`config.mk`:
```
export PLATFORM = ihp-sg13g2
export DESIGN_NAME = pc_sequencer
export DESIGN_NICKNAME = d
export VERILOG_FILES = /design/src/rtl/pc_sequencer_pkg.sv /design/src/rtl/pc_sequencer_ret_stack.sv /design/src/rtl/pc_sequencer.sv
export SDC_FILE = /design/constraint.sdc
export NUM_CORES = 1
export LEC_CHECK = 0
export ABC_AREA = 1
export BUFFER_PORTS_ARGS = -buffer_cell sg13g2_buf_2
export CELL_PAD_IN_SITES_DETAIL_PLACEMENT = 1
export CELL_PAD_IN_SITES_GLOBAL_PLACEMENT = 2
export CORE_ASPECT_RATIO = 0.8
export CORE_MARGIN = 24
export CORE_UTILIZATION = 30
export CTS_BUF_LIST = sg13g2_buf_4 sg13g2_buf_8
export CTS_CLUSTER_SIZE = 4
export DETAILED_ROUTE_END_ITERATION = 6
export PLACE_DENSITY = 0.74
export SETUP_SLACK_MARGIN = 0.5
export SKIP_LAST_GASP = 1
export SYNTH_ARGS = -nofsm -noshare
export SYNTH_HDL_FRONTEND = slang
export SYNTH_SLANG_ARGS = --single-unit
export TNS_END_PERCENT = 100
```
`constraint.sdc`:
```
create_clock -name clk -period 7.9 [get_ports clk]
set_input_delay 2.37 -clock clk [delete_from_list [all_inputs] [get_ports clk]]
set_output_delay 2.37 -clock clk [all_outputs]
set_load 0.05 [all_outputs]
```
`src/rtl/pc_sequencer_pkg.sv`:
```
// Shared definitions for the PC sequencer: address width, default return-stack depth, op encodings.
package pc_sequencer_pkg;

  localparam int ADDR_W      = 12;
  localparam int STACK_DEPTH = 8;

  typedef enum logic [2:0] {
    OP_INC    = 3'd0,
    OP_BRANCH = 3'd1,
    OP_JUMP   = 3'd2,
    OP_JSB    = 3'd3,
    OP_RET    = 3'd4
  } op_e;

endpackage

```
`src/rtl/pc_sequencer_ret_stack.sv`:
```
// Circular return-address stack; push overwrites the oldest entry when full, pop on empty is ignored.
// Updates at the clock edge; top_o is combinational from the stored entries.
module ret_stack #(
  parameter int DEPTH = 8,
  parameter int W     = 12
) (
  input  logic                   clk,
  input  logic                   rst,
  input  logic                   push_i,
  input  logic                   pop_i,
  input  logic [W-1:0]           push_dat_i,
  output logic [W-1:0]           top_o,
  output logic [$clog2(DEPTH):0] depth_o,
  output logic                   full_o,
  output logic                   empty_o
);

  localparam int PW = $clog2(DEPTH);
  localparam logic [PW:0] FULL_CNT = (PW+1)'(DEPTH);

  logic [PW-1:0] ptr_q, ptr_d;
  logic [PW:0]   depth_q, depth_d;
  logic [W-1:0]  mem_q [DEPTH];
  logic [W-1:0]  mem_d [DEPTH];

  // ptr_q addresses the next free slot; when full it also addresses the oldest entry
  assign top_o   = mem_q[ptr_q - PW'(1)];
  assign depth_o = depth_q;
  assign full_o  = (depth_q == FULL_CNT);
  assign empty_o = (depth_q == '0);

  always_comb begin
    ptr_d   = ptr_q;
    depth_d = depth_q;
    mem_d   = mem_q;
    if (push_i) begin
      mem_d[ptr_q] = push_dat_i;
      ptr_d        = ptr_q + PW'(1);
      if (!full_o) depth_d = depth_q + (PW+1)'(1);
    end else if (pop_i && !empty_o) begin
      ptr_d   = ptr_q - PW'(1);
      depth_d = depth_q - (PW+1)'(1);
    end
  end

  always_ff @(posedge clk) begin
    if (rst) begin
      ptr_q   <= '0;
      depth_q <= '0;
      for (int i = 0; i < DEPTH; i++) mem_q[i] <= '0;
    end else begin
      ptr_q   <= ptr_d;
      depth_q <= depth_d;
      mem_q   <= mem_d;
    end
  end

endmodule

```
`src/rtl/pc_sequencer.sv`:
```
// Next-PC selection (INC/BRANCH/JUMP/JSB/RET) with a return stack and sticky overflow/underflow flags.
// next_pc_o is zero-latency combinational; stack and flags update at the edge ending the step.
module pc_sequencer #(
  parameter int DEPTH  = pc_sequencer_pkg::STACK_DEPTH,
  parameter int ADDR_W = pc_sequencer_pkg::ADDR_W
) (
  input  logic                   clk,
  input  logic                   rst,
  input  logic                   cen,
  input  logic                   step_i,
  input  logic [2:0]             op_i,
  input  logic [ADDR_W-1:0]      pc_i,
  input  logic                   cond_i,
  input  logic [7:0]             disp_i,
  input  logic [ADDR_W-1:0]      target_i,
  output logic [ADDR_W-1:0]      next_pc_o,
  output logic                   pc_we_o,
  output logic [$clog2(DEPTH):0] depth_o,
  output logic                   ovf_o,
  output logic                   unf_o
);

  import pc_sequencer_pkg::*;

  logic [ADDR_W-1:0] inc_pc, br_pc, top;
  logic              full, empty, push, pop;
  logic              ovf_q, ovf_d, unf_q, unf_d;

  assign pc_we_o = step_i & cen & ~rst;
  assign inc_pc  = pc_i + ADDR_W'(1);
  assign br_pc   = inc_pc + {{(ADDR_W-8){disp_i[7]}}, disp_i};

  always_comb begin
    next_pc_o = inc_pc;
    push      = 1'b0;
    pop       = 1'b0;
    if (pc_we_o) begin
      case (op_i)
        OP_BRANCH: if (cond_i) next_pc_o = br_pc;
        OP_JUMP:   next_pc_o = target_i;
        OP_JSB: begin
          next_pc_o = target_i;
          push      = 1'b1;
        end
        OP_RET: begin
          next_pc_o = empty ? '0 : top;
          pop       = 1'b1;
        end
        default: ;
      endcase
    end
  end

  assign ovf_d = ovf_q | (push & full);
  assign unf_d = unf_q | (pop & empty);

  always_ff @(posedge clk) begin
    if (rst) begin
      ovf_q <= 1'b0;
      unf_q <= 1'b0;
    end else if (cen) begin
      ovf_q <= ovf_d;
      unf_q <= unf_d;
    end
  end

  assign ovf_o = ovf_q;
  assign unf_o = unf_q;

  ret_stack #(.DEPTH(DEPTH), .W(ADDR_W)) u_stack (
    .clk        (clk),
    .rst        (rst),
    .push_i     (push),
    .pop_i      (pop),
    .push_dat_i (inc_pc),
    .top_o      (top),
    .depth_o    (depth_o),
    .full_o     (full),
    .empty_o    (empty)
  );

endmodule

```
**Word-level counts from Yosys, hierarchy flattened**

Index checks and enable logic that the tools add are counted.

- Latch bits: 0
- Word-level logic and storage cells: 62
- Output and inout port bits: 19
- Register bits after elaboration: 105
- Memories kept: 0
- Memory bits (writable): 0
- Bits in read-only memories: 0

- Order comparisons: 3
- Equal/unequal tests: 6
- Muxes and demuxes: 19
- Divide/modulo/power cells: 0
- $add $sub $neg: 6
- Reduce and logical (&&, ||, !) cells: 7
- Bitwise gates (word level): 9
- Shifts and indexed selects: 0
- Multiply operators: 0

Operators with widths:

| kind | number |
|---|---|
| $bwmux W96 | 1 |
| $mux W12 | 6 |
| $bmux W12 S3 | 1 |
| $demux W12 S3 | 1 |
| $pmux W12 S3 | 1 |
| $add A12 B1 Y12 const B | 1 |
| $add A12 B12 Y12 | 1 |
| $mux W4 | 3 |
| $ge A4 B4 Y1 const B | 2 |
| $not A3 Y4 | 2 |
| $eq A3 B2 Y1 const B | 2 |
| $mux W3 | 2 |
| $add A4 B1 Y4 const B | 1 |
| $and A1 B1 Y1 | 4 |
| $eq A4 B4 Y1 const B | 1 |
| $logic_not A4 Y1 | 1 |
| $lt A4 B1 Y1 const B | 1 |
| $mux W1 | 4 |
| $sub A4 B1 Y4 const B | 1 |
| $add A3 B1 Y3 const B | 1 |
| $eq A3 B1 Y1 const B | 1 |
| $eq A3 B3 Y1 const B | 1 |
| $sub A3 B1 Y3 const B | 1 |
| $logic_and A1 B1 Y1 | 2 |
| 7 further kinds | 8 |

**Logic depth before layout (Yosys ltp)**

Gate-level depths: netlist (run 1).

- Word-level depth: 8
- Gate-level depth with buffers: 23
- Mapped depth without buffers: 22

**Hierarchy**

From an unflattened synthesis (run 1), not the netlist that was laid out.

- Cells, all modules: 846
- Area, all modules: 11492.9 um2

Modules (own cells, without submodules):

| module | sequential area each (um2) | times used | cells each | area an instance (um2) |
|---|---|---|---|---|
| ret_stack | 5045.8 | 1 | 651 | 9610.0 |
| pc_sequencer | 98.0 | 1 | 195 | 1882.9 |

**Least setup slack after synthesis (run 1)**

No wires, ideal clock.

- Kind: input to output
- Start: input pc_i[0]
- End: output next_pc_o[11]
- Arrival: 4.059 ns
- Setup slack: 1.471 ns
- Buffers on the path: 2
- Required time: 5.530 ns
- Stages on the path: 19
- Cell sequence: buf_8 nand3_1 nor2b_2 nand3_1 nand2b_2 nor2_2 nand2_2 inv_2 nand3_1 nand2_2 buf_8 xnor2_1 nand2_1 a21oi_2 nand3_1 nand3_1 nand2_1 nand2_1 nand2_1

- Longest elaborated chain between the ends: 5

RTL lines:

| what | line | RTL |
|---|---|---|
| from (decl) | pc_sequencer.sv:12 | `input logic [ADDR_W-1:0] pc_i,` |
| $add A12 B1 Y12 (*) | pc_sequencer.sv:30 | `assign inc_pc = pc_i + ADDR_W'(1);` |
| $add A12 B12 Y12 | pc_sequencer.sv:31 | `assign br_pc = inc_pc + {{(ADDR_W-8){disp_i[7]}}, disp_i};` |
| $mux W12 | pc_sequencer.sv:39 | `OP_BRANCH: if (cond_i) next_pc_o = br_pc;` |
| $pmux W12 S3 | pc_sequencer.sv:38 | `case (op_i)` |
| $mux W12 (*) | pc_sequencer.sv:37 | `if (pc_we_o) begin` |
| to (decl) | pc_sequencer.sv:16 | `output logic [ADDR_W-1:0] next_pc_o,` |

Mark *: on every way between the ends. The rest lies on a longest branch, timed or not.

**Final worst setup path (run 1)**

Ends and elaborated chain as after synthesis.

==> results.yml, run 1 <==
synth:
  synth_comb_area_leader: "compound AO/OA/AOI/OAI gates"
  ys_seq_elements: 105
  synth-seq-area-share_pct: 47.4
  ys.flop_type: "dfrbpq_1"
  synth_compound_area_share_pct: 29.3
  synthXorXnorAreaFrac_pct: 3.21
  synthesis.area_um2: 10900
  yosys.area_share.simple_pct: 13.0
  synth.mux.area_fraction_pct: 0
  synth_area_per_cell_um2: 14.4
  netlist_instances: 752
  yosysUniqueCellTypes: 28
  yosysWarnings: 1
place:
  post-place-ws_ns: 0.897
  dp_cells: 940
  portBuffers: 58
  place_area_um2: 12300
  globalplace.congestion: 0.486
  dp_hpwl_um: 22800
final_layout:
  fillers: 2617
  fin_cells: 964
  syn_to_final_growth_pct: 17.2
  fin_area_um2: 12700
  num_antenna_cells: 0
  nets: 999
  drive_gt1_share_pct: 8.82
critical_path:
  crit_path_start_kind: "input pin"
  slowest_delay_ns: 0.32
  path_cells: "buf_2 > buf_1 > xnor2_1 > nand2_1 > a21oi_1 > nor2_1 > nor2b_1 > nand2_1 > nand3_1 > nand2_1 > nand2_1 > nand2_1 > nand4_1 > nand2_1 > nand2_1 > nand2_2 > nand3_1 > nand3_1 > nand2_1 > nand2_1 > nand2_1 > buf_2"
  setup.worst_path.end_class: "output port"
  cp.arrival_ns: 4.65
  criticalPathCategory: "in2out"
  path_delay_family: "simple AND/OR/NAND/NOR gates"
  critPathMaxFanout: 8
  reg2regPathDepth: 11
  path_buf_inv: 3
  cpMostUsedCell: "nand2_1"
  r2r-end: "u_stack.mem_q[29]"
  r2r_slack_ns: 5.71
  crit_path_top_delay_cell: "xnor2_1"
  r2r-start: "u_stack.ptr_q[0]"
  critPathRequiredTime_ns: 5.53
clock_network:
  cts_setup_buffers: 0
  insertion_delay_ns: 0.24
  clk_pin_slew_worst_paths_ns: 0.03
  numCtsBuffers: 17
  hold_buffers: 0
  cts_sinks: 105
  cts_resized: 0
  h-tree-depth: 4
  cts_root_buffer: "buf_8"
  cts_tree: "built"
  clockBufferDepth: 2
worst_hold_path:
  hold_path_startpoint: "unf_o"
  hold_depth: 2
  hold_path.class: "reg2reg"
  holdPathEnd: "unf_o"
outcome:
  status: "finished, violations left"
  violations: "fanout limit"
floorplanning:
  tap_cells: 0
  row_count: 44
  ios: 59
  start_util_pct: 30.7
  die_h_um: 218
  core_um2: 35400
  die_area_um2: 56900
  die_x_um: 261
global_routing:
  first_global_vias: 6139
  grt_usage_pct: 6.59
  grt_max_degree: 17
  grt_pass1_wl_um: 42900
  gr-total-overflow: 0
  antenna_found_initial: 0
timing:
  drv_fanout: 1
  tns_ns: 0
  setup_viol: 0
  hold_viol: 0
  fin_skew_ns: 0.00581
  period_share_pct: 88.9
  setup_ws_ns: 0.875
  tightest_slew_ns: 0.468
  min_period_ns: 7.02
  report.final.slew_viol_count: 0
  max_freq_mhz: 142
  rsz0062_at_grt: "false"
  slew_headroom_pct: 81.4
route:
  wl_per_cell_um: 29.5
  post-route-drc-count: 0
  dr.pass1.iters: 4
  drtIter0Drc: 135
  post_drt_via_cell_ratio: 5.93
  drt_wl_total_um: 28400
  vias: 5718
  ant_nets: 0
run:
  maxCapViolations: 0
power:
  ir_worst_vdd_mv: 1.72
  power_density_nw_per_um2: 87.2
  leakagePower_nw: 1370
[power by group]
part	total (mW)	internal (mW)	switching, mW
Sequential	0.721	0.720	0.000570
Combinational	0.0872	0.0252	0.0620
Clock	0.302	0.160	0.141
[tightest hold or removal path: stages (launching register included)]
cell      delay, ns
dfrbpq_1       0.18
inv_1          0.03
a21oi_1        0.05
[layer usage]
layer	part of all wire [%]	global-route usage, %	wire length [um]	up-vias
Metal3	48	11.7	13700	48
Metal4	1.1	0	316	0
Metal1	-	-	-	3002
Metal5	0	0	0	-
Metal2	51	15.0	14400	2668
[cell usage after synthesis, types with 11 or more instances]
library cell	number	area share (%)
inv_1	58	2.9
o21ai_1	148	12
nor3_1	11	0.92
dfrbpq_1	105	47
nand3_1	28	2.3
buf_1	49	3.3
nand2_1	59	3.9
nor2_1	34	2.3
xnor2_1	18	2.4
a21oi_1	141	12
a22oi_1	32	3.2
nand2b_1	19	1.6
[cells by family (layout without fill, tap and decap cells)]
kind of cell	Yosys count	after routing
other cells	1	105
flops	105	105
simple gates	171	171
compound gates	337	337
xor+xnor	24	24
buf+inv	114	222
[state kept, by name (all words and copies together) (netlist names)]
| signal | cells |
|---|---|
| u_stack.mem_q | 96 |
| ovf_o | 1 |
| u_stack.depth_o | 4 |
| u_stack.ptr_q | 3 |
| unf_o | 1 |
[how the worst max path moves through the flow]
stage	startpoint	to	slack, ns	cells after the start
3_5_place_dp	pc_i[0]	next_pc_o[11]	0.90	22
5_1_grt	pc_i[0]	next_pc_o[11]	0.62	22
2_1_floorplan	pc_i[0]	next_pc_o[11]	1.47	19
3_3_place_gp	pc_i[0]	next_pc_o[11]	1.01	22
6_report	pc_i[0]	next_pc_o[11]	0.88	22
4_1_cts	pc_i[0]	next_pc_o[11]	0.89	22
[cell type report]
| class | count | area, um^2 | area share (%) |
|---|---|---|---|
| Clock buffer | 17 | 401 | 3.15 |
| Clock inverter | 7 | 38.1 | 0.299 |
| Inverter | 59 | 323 | 2.54 |
| Multi-Input combinational cell | 532 | 4940 | 38.8 |
| Sequential cell | 105 | 5140 | 40.4 |
| Tie cell | 105 | 762 | 5.99 |
| Timing Repair Buffer | 139 | 1110 | 8.76 |
[cell usage in the layout, fill, tap and decap left out]
cell type,count
a21o_1,10
and2_1,6
inv_2,1
nand2b_1,19
nor2b_2,1
xnor2_1,18
nand2_1,59
buf_8,17
a22oi_1,32
buf_1,81
inv_1,65
a221oi_1,5
xor2_1,6
nor2_1,34
buf_2,58
nand4_1,4
o21ai_1,148
tiehi,105
nand3_1,28
nor2_2,1
dfrbpq_1,105
nor2b_1,2
a21oi_2,1
nor3_1,11
nand2_2,5
nand2b_2,1
a21oi_1,141
[metrics by stage]
step | utilization [%] | hold WS, ns | power (mW)
2_1_floorplan | - | 0.270 | 0.784
3_3_place_gp | 34.7 | 0.286 | 0.815
3_5_place_dp | 34.7 | 0.293 | 0.815
4_1_cts | 36.0 | 0.303 | 1.12
5_1_grt | 36.0 | 0.322 | 1.14
6_report | 36.0 | 0.299 | 1.11
(Power assumes the default switching activity.)
==> run 2: changes to the inputs <==
--- a/config.mk
+++ b/config.mk
@@ -11,11 +11,11 @@
 export CELL_PAD_IN_SITES_GLOBAL_PLACEMENT = 2
 export CORE_ASPECT_RATIO = 0.8
 export CORE_MARGIN = 24
-export CORE_UTILIZATION = 30
+export CORE_UTILIZATION = 26
 export CTS_BUF_LIST = sg13g2_buf_4 sg13g2_buf_8
 export CTS_CLUSTER_SIZE = 4
 export DETAILED_ROUTE_END_ITERATION = 6
-export PLACE_DENSITY = 0.74
+export PLACE_DENSITY = 0.66
 export SETUP_SLACK_MARGIN = 0.5
 export SKIP_LAST_GASP = 1
 export SYNTH_ARGS = -nofsm -noshare
==> run 2 against run 1 <==
The flow still finishes with violations (fanout limit); first-iteration DRC count up 17%; wire length up 2.9%; cell area down 0.11%; power about the same; worst setup slack better by 0.18 ns.
==> results.yml, run 2 (synthesized netlist as in run 1, its figures left out) <==
outcome:
  status: "finished, violations left"
  violations: "fanout limit"
place:
  place_area_um2: 12300
  dp_hpwl_um: 23500
  portBuffers: 58
  globalplace.congestion: 0.481
  dp_cells: 938
critical_path:
  slowest_delay_ns: 0.22
  path_buf_inv: 2
  crit_path_start_kind: "input pin"
  setup.worst_path.end_class: "output port"
  crit_path_top_delay_cell: "xnor2_1"
  reg2regPathDepth: 10
  cp.depth: 19
  crit_path_start: "pc_i[0]"
  cp.arrival_ns: 4.48
  critPathMaxFanout: 7
  r2r-end: "u_stack.mem_q[50]"
  cpMostUsedCell: "nand2_1"
  path_cells: "buf_2 > nand3_1 > nor2b_2 > nand3_1 > nand2b_2 > nor2_2 > xnor2_1 > xnor2_1 > nand4_1 > nand2_1 > nand2_1 > nand2_2 > nand2_2 > nand2_2 > nand3_1 > nand2_1 > nand2_1 > nand2_1 > buf_2"
  criticalPathCategory: "in2out"
  r2r-start: "u_stack.ptr_q[1]"
  r2r_slack_ns: 5.64
  path_delay_family: "simple AND/OR/NAND/NOR gates"
  cp-endpoint: "next_pc_o[11]"
  critPathRequiredTime_ns: 5.53
power:
  ir_worst_vdd_mv: 0.683
  power_density_nw_per_um2: 87.3
  leakagePower_nw: 1700
  power_mw: 1.11
timing:
  min_period_ns: 6.85
  drv_fanout: 1
  report.final.slew_viol_count: 0
  hold_viol: 0
  fin_skew_ns: 0.00470
  period_share_pct: 86.7
  rsz0062_at_grt: "false"
  max_freq_mhz: 146
  tns_ns: 0
  setup_viol: 0
  slew_headroom_pct: 80.1
  tightest_slew_ns: 0.498
clock_network:
  cts_resized: 0
  hold_buffers: 0
  cts_root_buffer: "buf_8"
  clk_pin_slew_worst_paths_ns: 0.03
  insertion_delay_ns: 0.24
  numCtsBuffers: 17
  cts_sinks: 105
  cts_setup_buffers: 0
  clockBufferDepth: 2
  h-tree-depth: 4
  cts_tree: "built"
final_layout:
  drive_gt1_share_pct: 8.84
  syn_to_final_growth_pct: 17.0
  num_antenna_cells: 0
  nets: 997
  largest_register_ffs: 96
  regMostFlops: "u_stack.mem_q"
  postLayoutCoreUtil_pct: 31.3
  final_cell_mix: "o21ai_1, a21oi_1, dfrbpq_1, tiehi, buf_1"
  fin_area_um2: 12700
  fin_cells: 962
  final_common_cell: "o21ai_1"
floorplanning:
  die_x_um: 277
  row_count: 47
  tap_cells: 0
  ios: 59
  die_h_um: 231
  start_util_pct: 26.8
  core_um2: 40600
  die_area_um2: 63800
route:
  post_drt_via_cell_ratio: 5.86
  dr.pass1.iters: 4
  drtIter0Drc: 158
  vias: 5634
  drt_wl_total_um: 29300
  wl_per_cell_um: 30.4
  post-route-drc-count: 0
  ant_nets: 0
global_routing:
  first_global_vias: 6372
  antenna_found_initial: 0
  grt_pass1_wl_um: 44300
  grt_usage_pct: 6.10
  grt_max_degree: 17
  gr-total-overflow: 0
run:
  maxCapViolations: 0
worst_hold_path:
  hold_path.class: "reg2reg"
[run 2: cell count changes in the layout (fill, tap and decap cells not counted), sizes merged]
cell | previous run | this run
buf | 156 | 154
[run 2: per-layer routing]
metal   part of all wire [%]  track usage (%)  wire [um]  vias to the layer above
Metal5                     0                0          0                        -
Metal4                  0.43                0        126                        0
Metal3                    51             11.5      15000                       25
Metal2                    48             12.9      14200                     2611
Metal1                     -                -          -                     2998
[run 2: worst min-delay path by stage]
stage | from | endpoint | slack [ns] | cells after the start
after floorplan | u_stack.mem_q[73] | u_stack.mem_q[73] | 0.27 | 2
after global placement | u_stack.mem_q[73] | u_stack.mem_q[73] | 0.29 | 2
after detailed placement | u_stack.mem_q[73] | u_stack.mem_q[73] | 0.29 | 2
after CTS | u_stack.mem_q[73] | u_stack.mem_q[73] | 0.30 | 2
after global routing | unf_o | unf_o | 0.31 | 2
final | u_stack.mem_q[73] | u_stack.mem_q[73] | 0.29 | 2
[run 2: where the power goes]
part | switching [mW] | total, mW | internal [mW]
combinational | 0.0627 | 0.0879 | 0.0251
sequential | 0.000502 | 0.721 | 0.720
clock | 0.140 | 0.301 | 0.160
[run 2: cell type report]
cell class,count,area (um^2)
timing repair buffer,137,1100
fill,3036,27900
sequential,105,5140
tie,105,762
inverter,59,323
clock inverter,7,38.1
multi-input combinational,532,4940
clock buffer,17,401
[run 2: metrics by stage]
| step | hold WS [ns] | setup slack, ns |
|---|---|---|
| 2_1_floorplan | 0.270 | 1.47 |
| 3_3_place_gp | 0.286 | 1.15 |
| 3_5_place_dp | 0.287 | 1.05 |
| 4_1_cts | 0.297 | 1.04 |
| 5_1_grt | 0.313 | 0.809 |
| 6_report | 0.293 | 1.05 |
[run 2: worst min-delay path: stages, from the launching register on]
cell	delay [ns]
dfrbpq_1	0.17
inv_1	0.04
a21oi_1	0.05
==> run 3: changes to the inputs <==
--- a/config.mk
+++ b/config.mk
@@ -5,7 +5,6 @@
 export SDC_FILE = /design/constraint.sdc
 export NUM_CORES = 1
 export LEC_CHECK = 0
-export ABC_AREA = 1
 export BUFFER_PORTS_ARGS = -buffer_cell sg13g2_buf_2
 export CELL_PAD_IN_SITES_DETAIL_PLACEMENT = 1
 export CELL_PAD_IN_SITES_GLOBAL_PLACEMENT = 2
@@ -15,7 +14,7 @@
 export CTS_BUF_LIST = sg13g2_buf_4 sg13g2_buf_8
 export CTS_CLUSTER_SIZE = 4
 export DETAILED_ROUTE_END_ITERATION = 6
-export PLACE_DENSITY = 0.66
+export PLACE_DENSITY = 0.65
 export SETUP_SLACK_MARGIN = 0.5
 export SKIP_LAST_GASP = 1
 export SYNTH_ARGS = -nofsm -noshare
==> constraint.sdc (replaced) <==
create_clock -name clk -period 8.9 [get_ports clk]
set_input_delay 2.67 -clock clk [delete_from_list [all_inputs] [get_ports clk]]
set_output_delay 2.67 -clock clk [all_outputs]
set_load 0.05 [all_outputs]
==> run 3 against run 2 <==
The run still ends with fanout limit unresolved; largest cell class is now multi-input gates; worst hold slack got worse by 0.0061 ns; count of clock-buffer cells in the layout unchanged; die area increased by 7.5%; wire length increased by 0.47%; largest power group unchanged.
==> results.yml, run 3 <==
outcome:
  status: "finished, violations left"
  violations: "fanout limit"
synth:
  synth.top_cell.area_share_pct: 43.3
  netlist_instances: 783
  synth-seq-area-share_pct: 43.3
  synthesis.area_um2: 11900
  synth_area_per_cell_um2: 15.2
  yosysUniqueCellTypes: 31
  synthTopCellsByArea: "dfrbpq_1, nor2_1, mux4_1, nor3_1, buf_1"
  synthTopCellsByCount: "nor2_1, dfrbpq_1, nor3_1"
  ys.flop_type: "dfrbpq_1"
  yosysWarnings: 1
  synth.most_common_cell: "nor2_1"
  yosysTopAreaCell: "dfrbpq_1"
  ys_seq_elements: 105
critical_path:
  criticalPathCategory: "in2out"
  crit_path_start_kind: "input pin"
  crit_path_start: "pc_i[0]"
  crit_path_top_delay_cell: "a221oi_1"
  critPathMaxFanout: 8
  path_cells: "buf_2 > and3_1 > or4_1 > o21ai_1 > nand4_1 > a221oi_1 > mux2_1 > xnor2_1 > o21ai_1 > buf_2"
  slowest_delay_ns: 0.47
  path_delay_family: "compound AO/OA/AOI/OAI gates"
  r2r-start: "u_stack.ptr_q[1]"
  path_buf_inv: 2
  setup.worst_path.end_class: "output port"
  cp.arrival_ns: 4.76
  critPathRequiredTime_ns: 6.23
global_routing:
  grt_usage_pct: 5.76
  first_global_vias: 6196
  antenna_found_initial: 0
  gr-total-overflow: 0
  gr-usage-metal2_pct: 12.6
  grt_max_degree: 17
  grt_pass1_wl_um: 45200
  gr-usage-metal3_pct: 10.6
  grtUsagemetal4_pct: 0
  top_usage_layer: "Metal2"
clock_network:
  insertion_delay_ns: 0.24
  cts_sinks: 105
  numCtsBuffers: 17
  cts_tree: "built"
  cts_resized: 0
  cts_root_buffer: "buf_8"
  clockBufferDepth: 2
  h-tree-depth: 4
  cts_setup_buffers: 0
  clk_pin_slew_worst_paths_ns: 0.04
  hold_buffers: 0
timing:
  slew_headroom_pct: 65.8
  max_freq_mhz: 135
  min_period_ns: 7.43
  rsz0062_at_grt: "false"
  period_share_pct: 83.5
  tightest_slew_ns: 0.858
  drv_fanout: 1
  tns_ns: 0
  report.final.slew_viol_count: 0
  fin_skew_ns: 0.00590
  setup_viol: 0
  hold_viol: 0
  setup_ws_ns: 1.47
floorplanning:
  die_area_um2: 68600
  ios: 59
  die_x_um: 287
  row_count: 49
  tap_cells: 0
  die_h_um: 239
  core_um2: 44200
  start_util_pct: 26.9
final_layout:
  nets: 992
  syn_to_final_growth_pct: 13.0
  final_common_cell: "nor2_1"
  fin_cells: 957
  regMostFlops: "u_stack.mem_q"
  num_antenna_cells: 0
  drive_gt1_share_pct: 8.05
  largest_register_ffs: 96
  fillers: 3253
  fin_area_um2: 13400
  final_cell_mix: "nor2_1, dfrbpq_1, tiehi"
  postLayoutCoreUtil_pct: 30.4
power:
  switching_share_pct: 18.2
  seqPwrFrac_pct: 64.5
  leakagePower_nw: 1880
  power_density_nw_per_um2: 73.9
  ir_worst_vdd_mv: 0.877
  comb_power_share_pct: 8.4
  p_int_mw: 0.809
  p_sw_mw: 0.180
  clockPowerShare_pct: 27.1
place:
  portBuffers: 58
  post-place-ws_ns: 1.51
  dp_hpwl_um: 23400
  place_area_um2: 13000
  globalplace.congestion: 0.464
  dp_cells: 933
route:
  ant_nets: 0
  dr.pass1.iters: 4
  vias: 5570
  post-route-drc-count: 0
  post_drt_via_cell_ratio: 5.82
  wl_per_cell_um: 30.7
  drtIter0Drc: 225
  drt_wl_total_um: 29400
worst_hold_path:
  hold_path.class: "reg2reg"
  hold_path_startpoint: "unf_o"
run:
  maxCapViolations: 0
-- run 3: changes by cell type in the layout (fill, tap and decap cells not counted), moves of 13 or more --
cell	previous run	this run
nand2_1	59	36
nand3_1	28	12
mux4_1	0	22
nand2b_1	19	6
o21ai_1	148	34
inv_1	65	31
a21oi_1	141	39
mux2_1	0	17
nor3_1	11	77
nor2_1	34	215
buf_1	79	65
-- run 3: path summary, 6_finish.rpt --
check	cells past startpoint	slack, ns	to
worst max-delay path	10	1.47	next_pc_o[9]
worst max register to register	8	6.84	u_stack.mem_q[66]
worst min register to register	2	0.29	unf_o
worst min-delay path	2	0.29	unf_o
-- run 3: logic make-up after synthesis --
group	after synthesis	share of synthesized area, %
and+or+nand+nor	385	26.0
AOI/OAI and AO/OA	112	9.51
DFF	105	43.3
buffers and inverters	101	6.59
xor gates and xnor gates	40	4.89
muxes	39	9.66
other	1	0.0611
-- run 3: tightest hold or removal path, stage by stage (launching register included) --
cell      delay (ns)
dfrbpq_1        0.18
a21oi_1         0.05
nor2_1          0.03
-- run 3: metal layers --
metal / wire, um / share of wire [%]
Metal4: 255 / 0.87
Metal3: 14600 / 49
Metal5: 0 / 0
Metal2: 14600 / 50
-- run 3: cell type report --
class                      instances  area (um^2)  area share [%]
clock buffer                      17          401            2.99
clock inverter                     7         38.1           0.284
inverter                          24          131           0.974
multi-input combinational        576         5940            44.3
sequential                       105         5140            38.3
tie                              105          762            5.68
timing repair buffer             123          998            7.44
-- run 3: power by group through the flow --
stage          Sequential [mW]  Combinational [mW]  Clock [mW]
3_5_place_dp             0.647              0.0833           0
2_1_floorplan            0.647              0.0584           0
6_report                 0.640              0.0832       0.268
5_1_grt                  0.639              0.0930       0.292
4_1_cts                  0.639              0.0836       0.277
3_3_place_gp             0.647              0.0839           0
-- run 3: per-stage QoR --
step	hold WS (ns)	power [mW]
4_1_cts	0.297	1.00
3_3_place_gp	0.275	0.730
6_report	0.287	0.991
5_1_grt	0.319	1.02
2_1_floorplan	0.283	0.705
3_5_place_dp	0.286	0.730
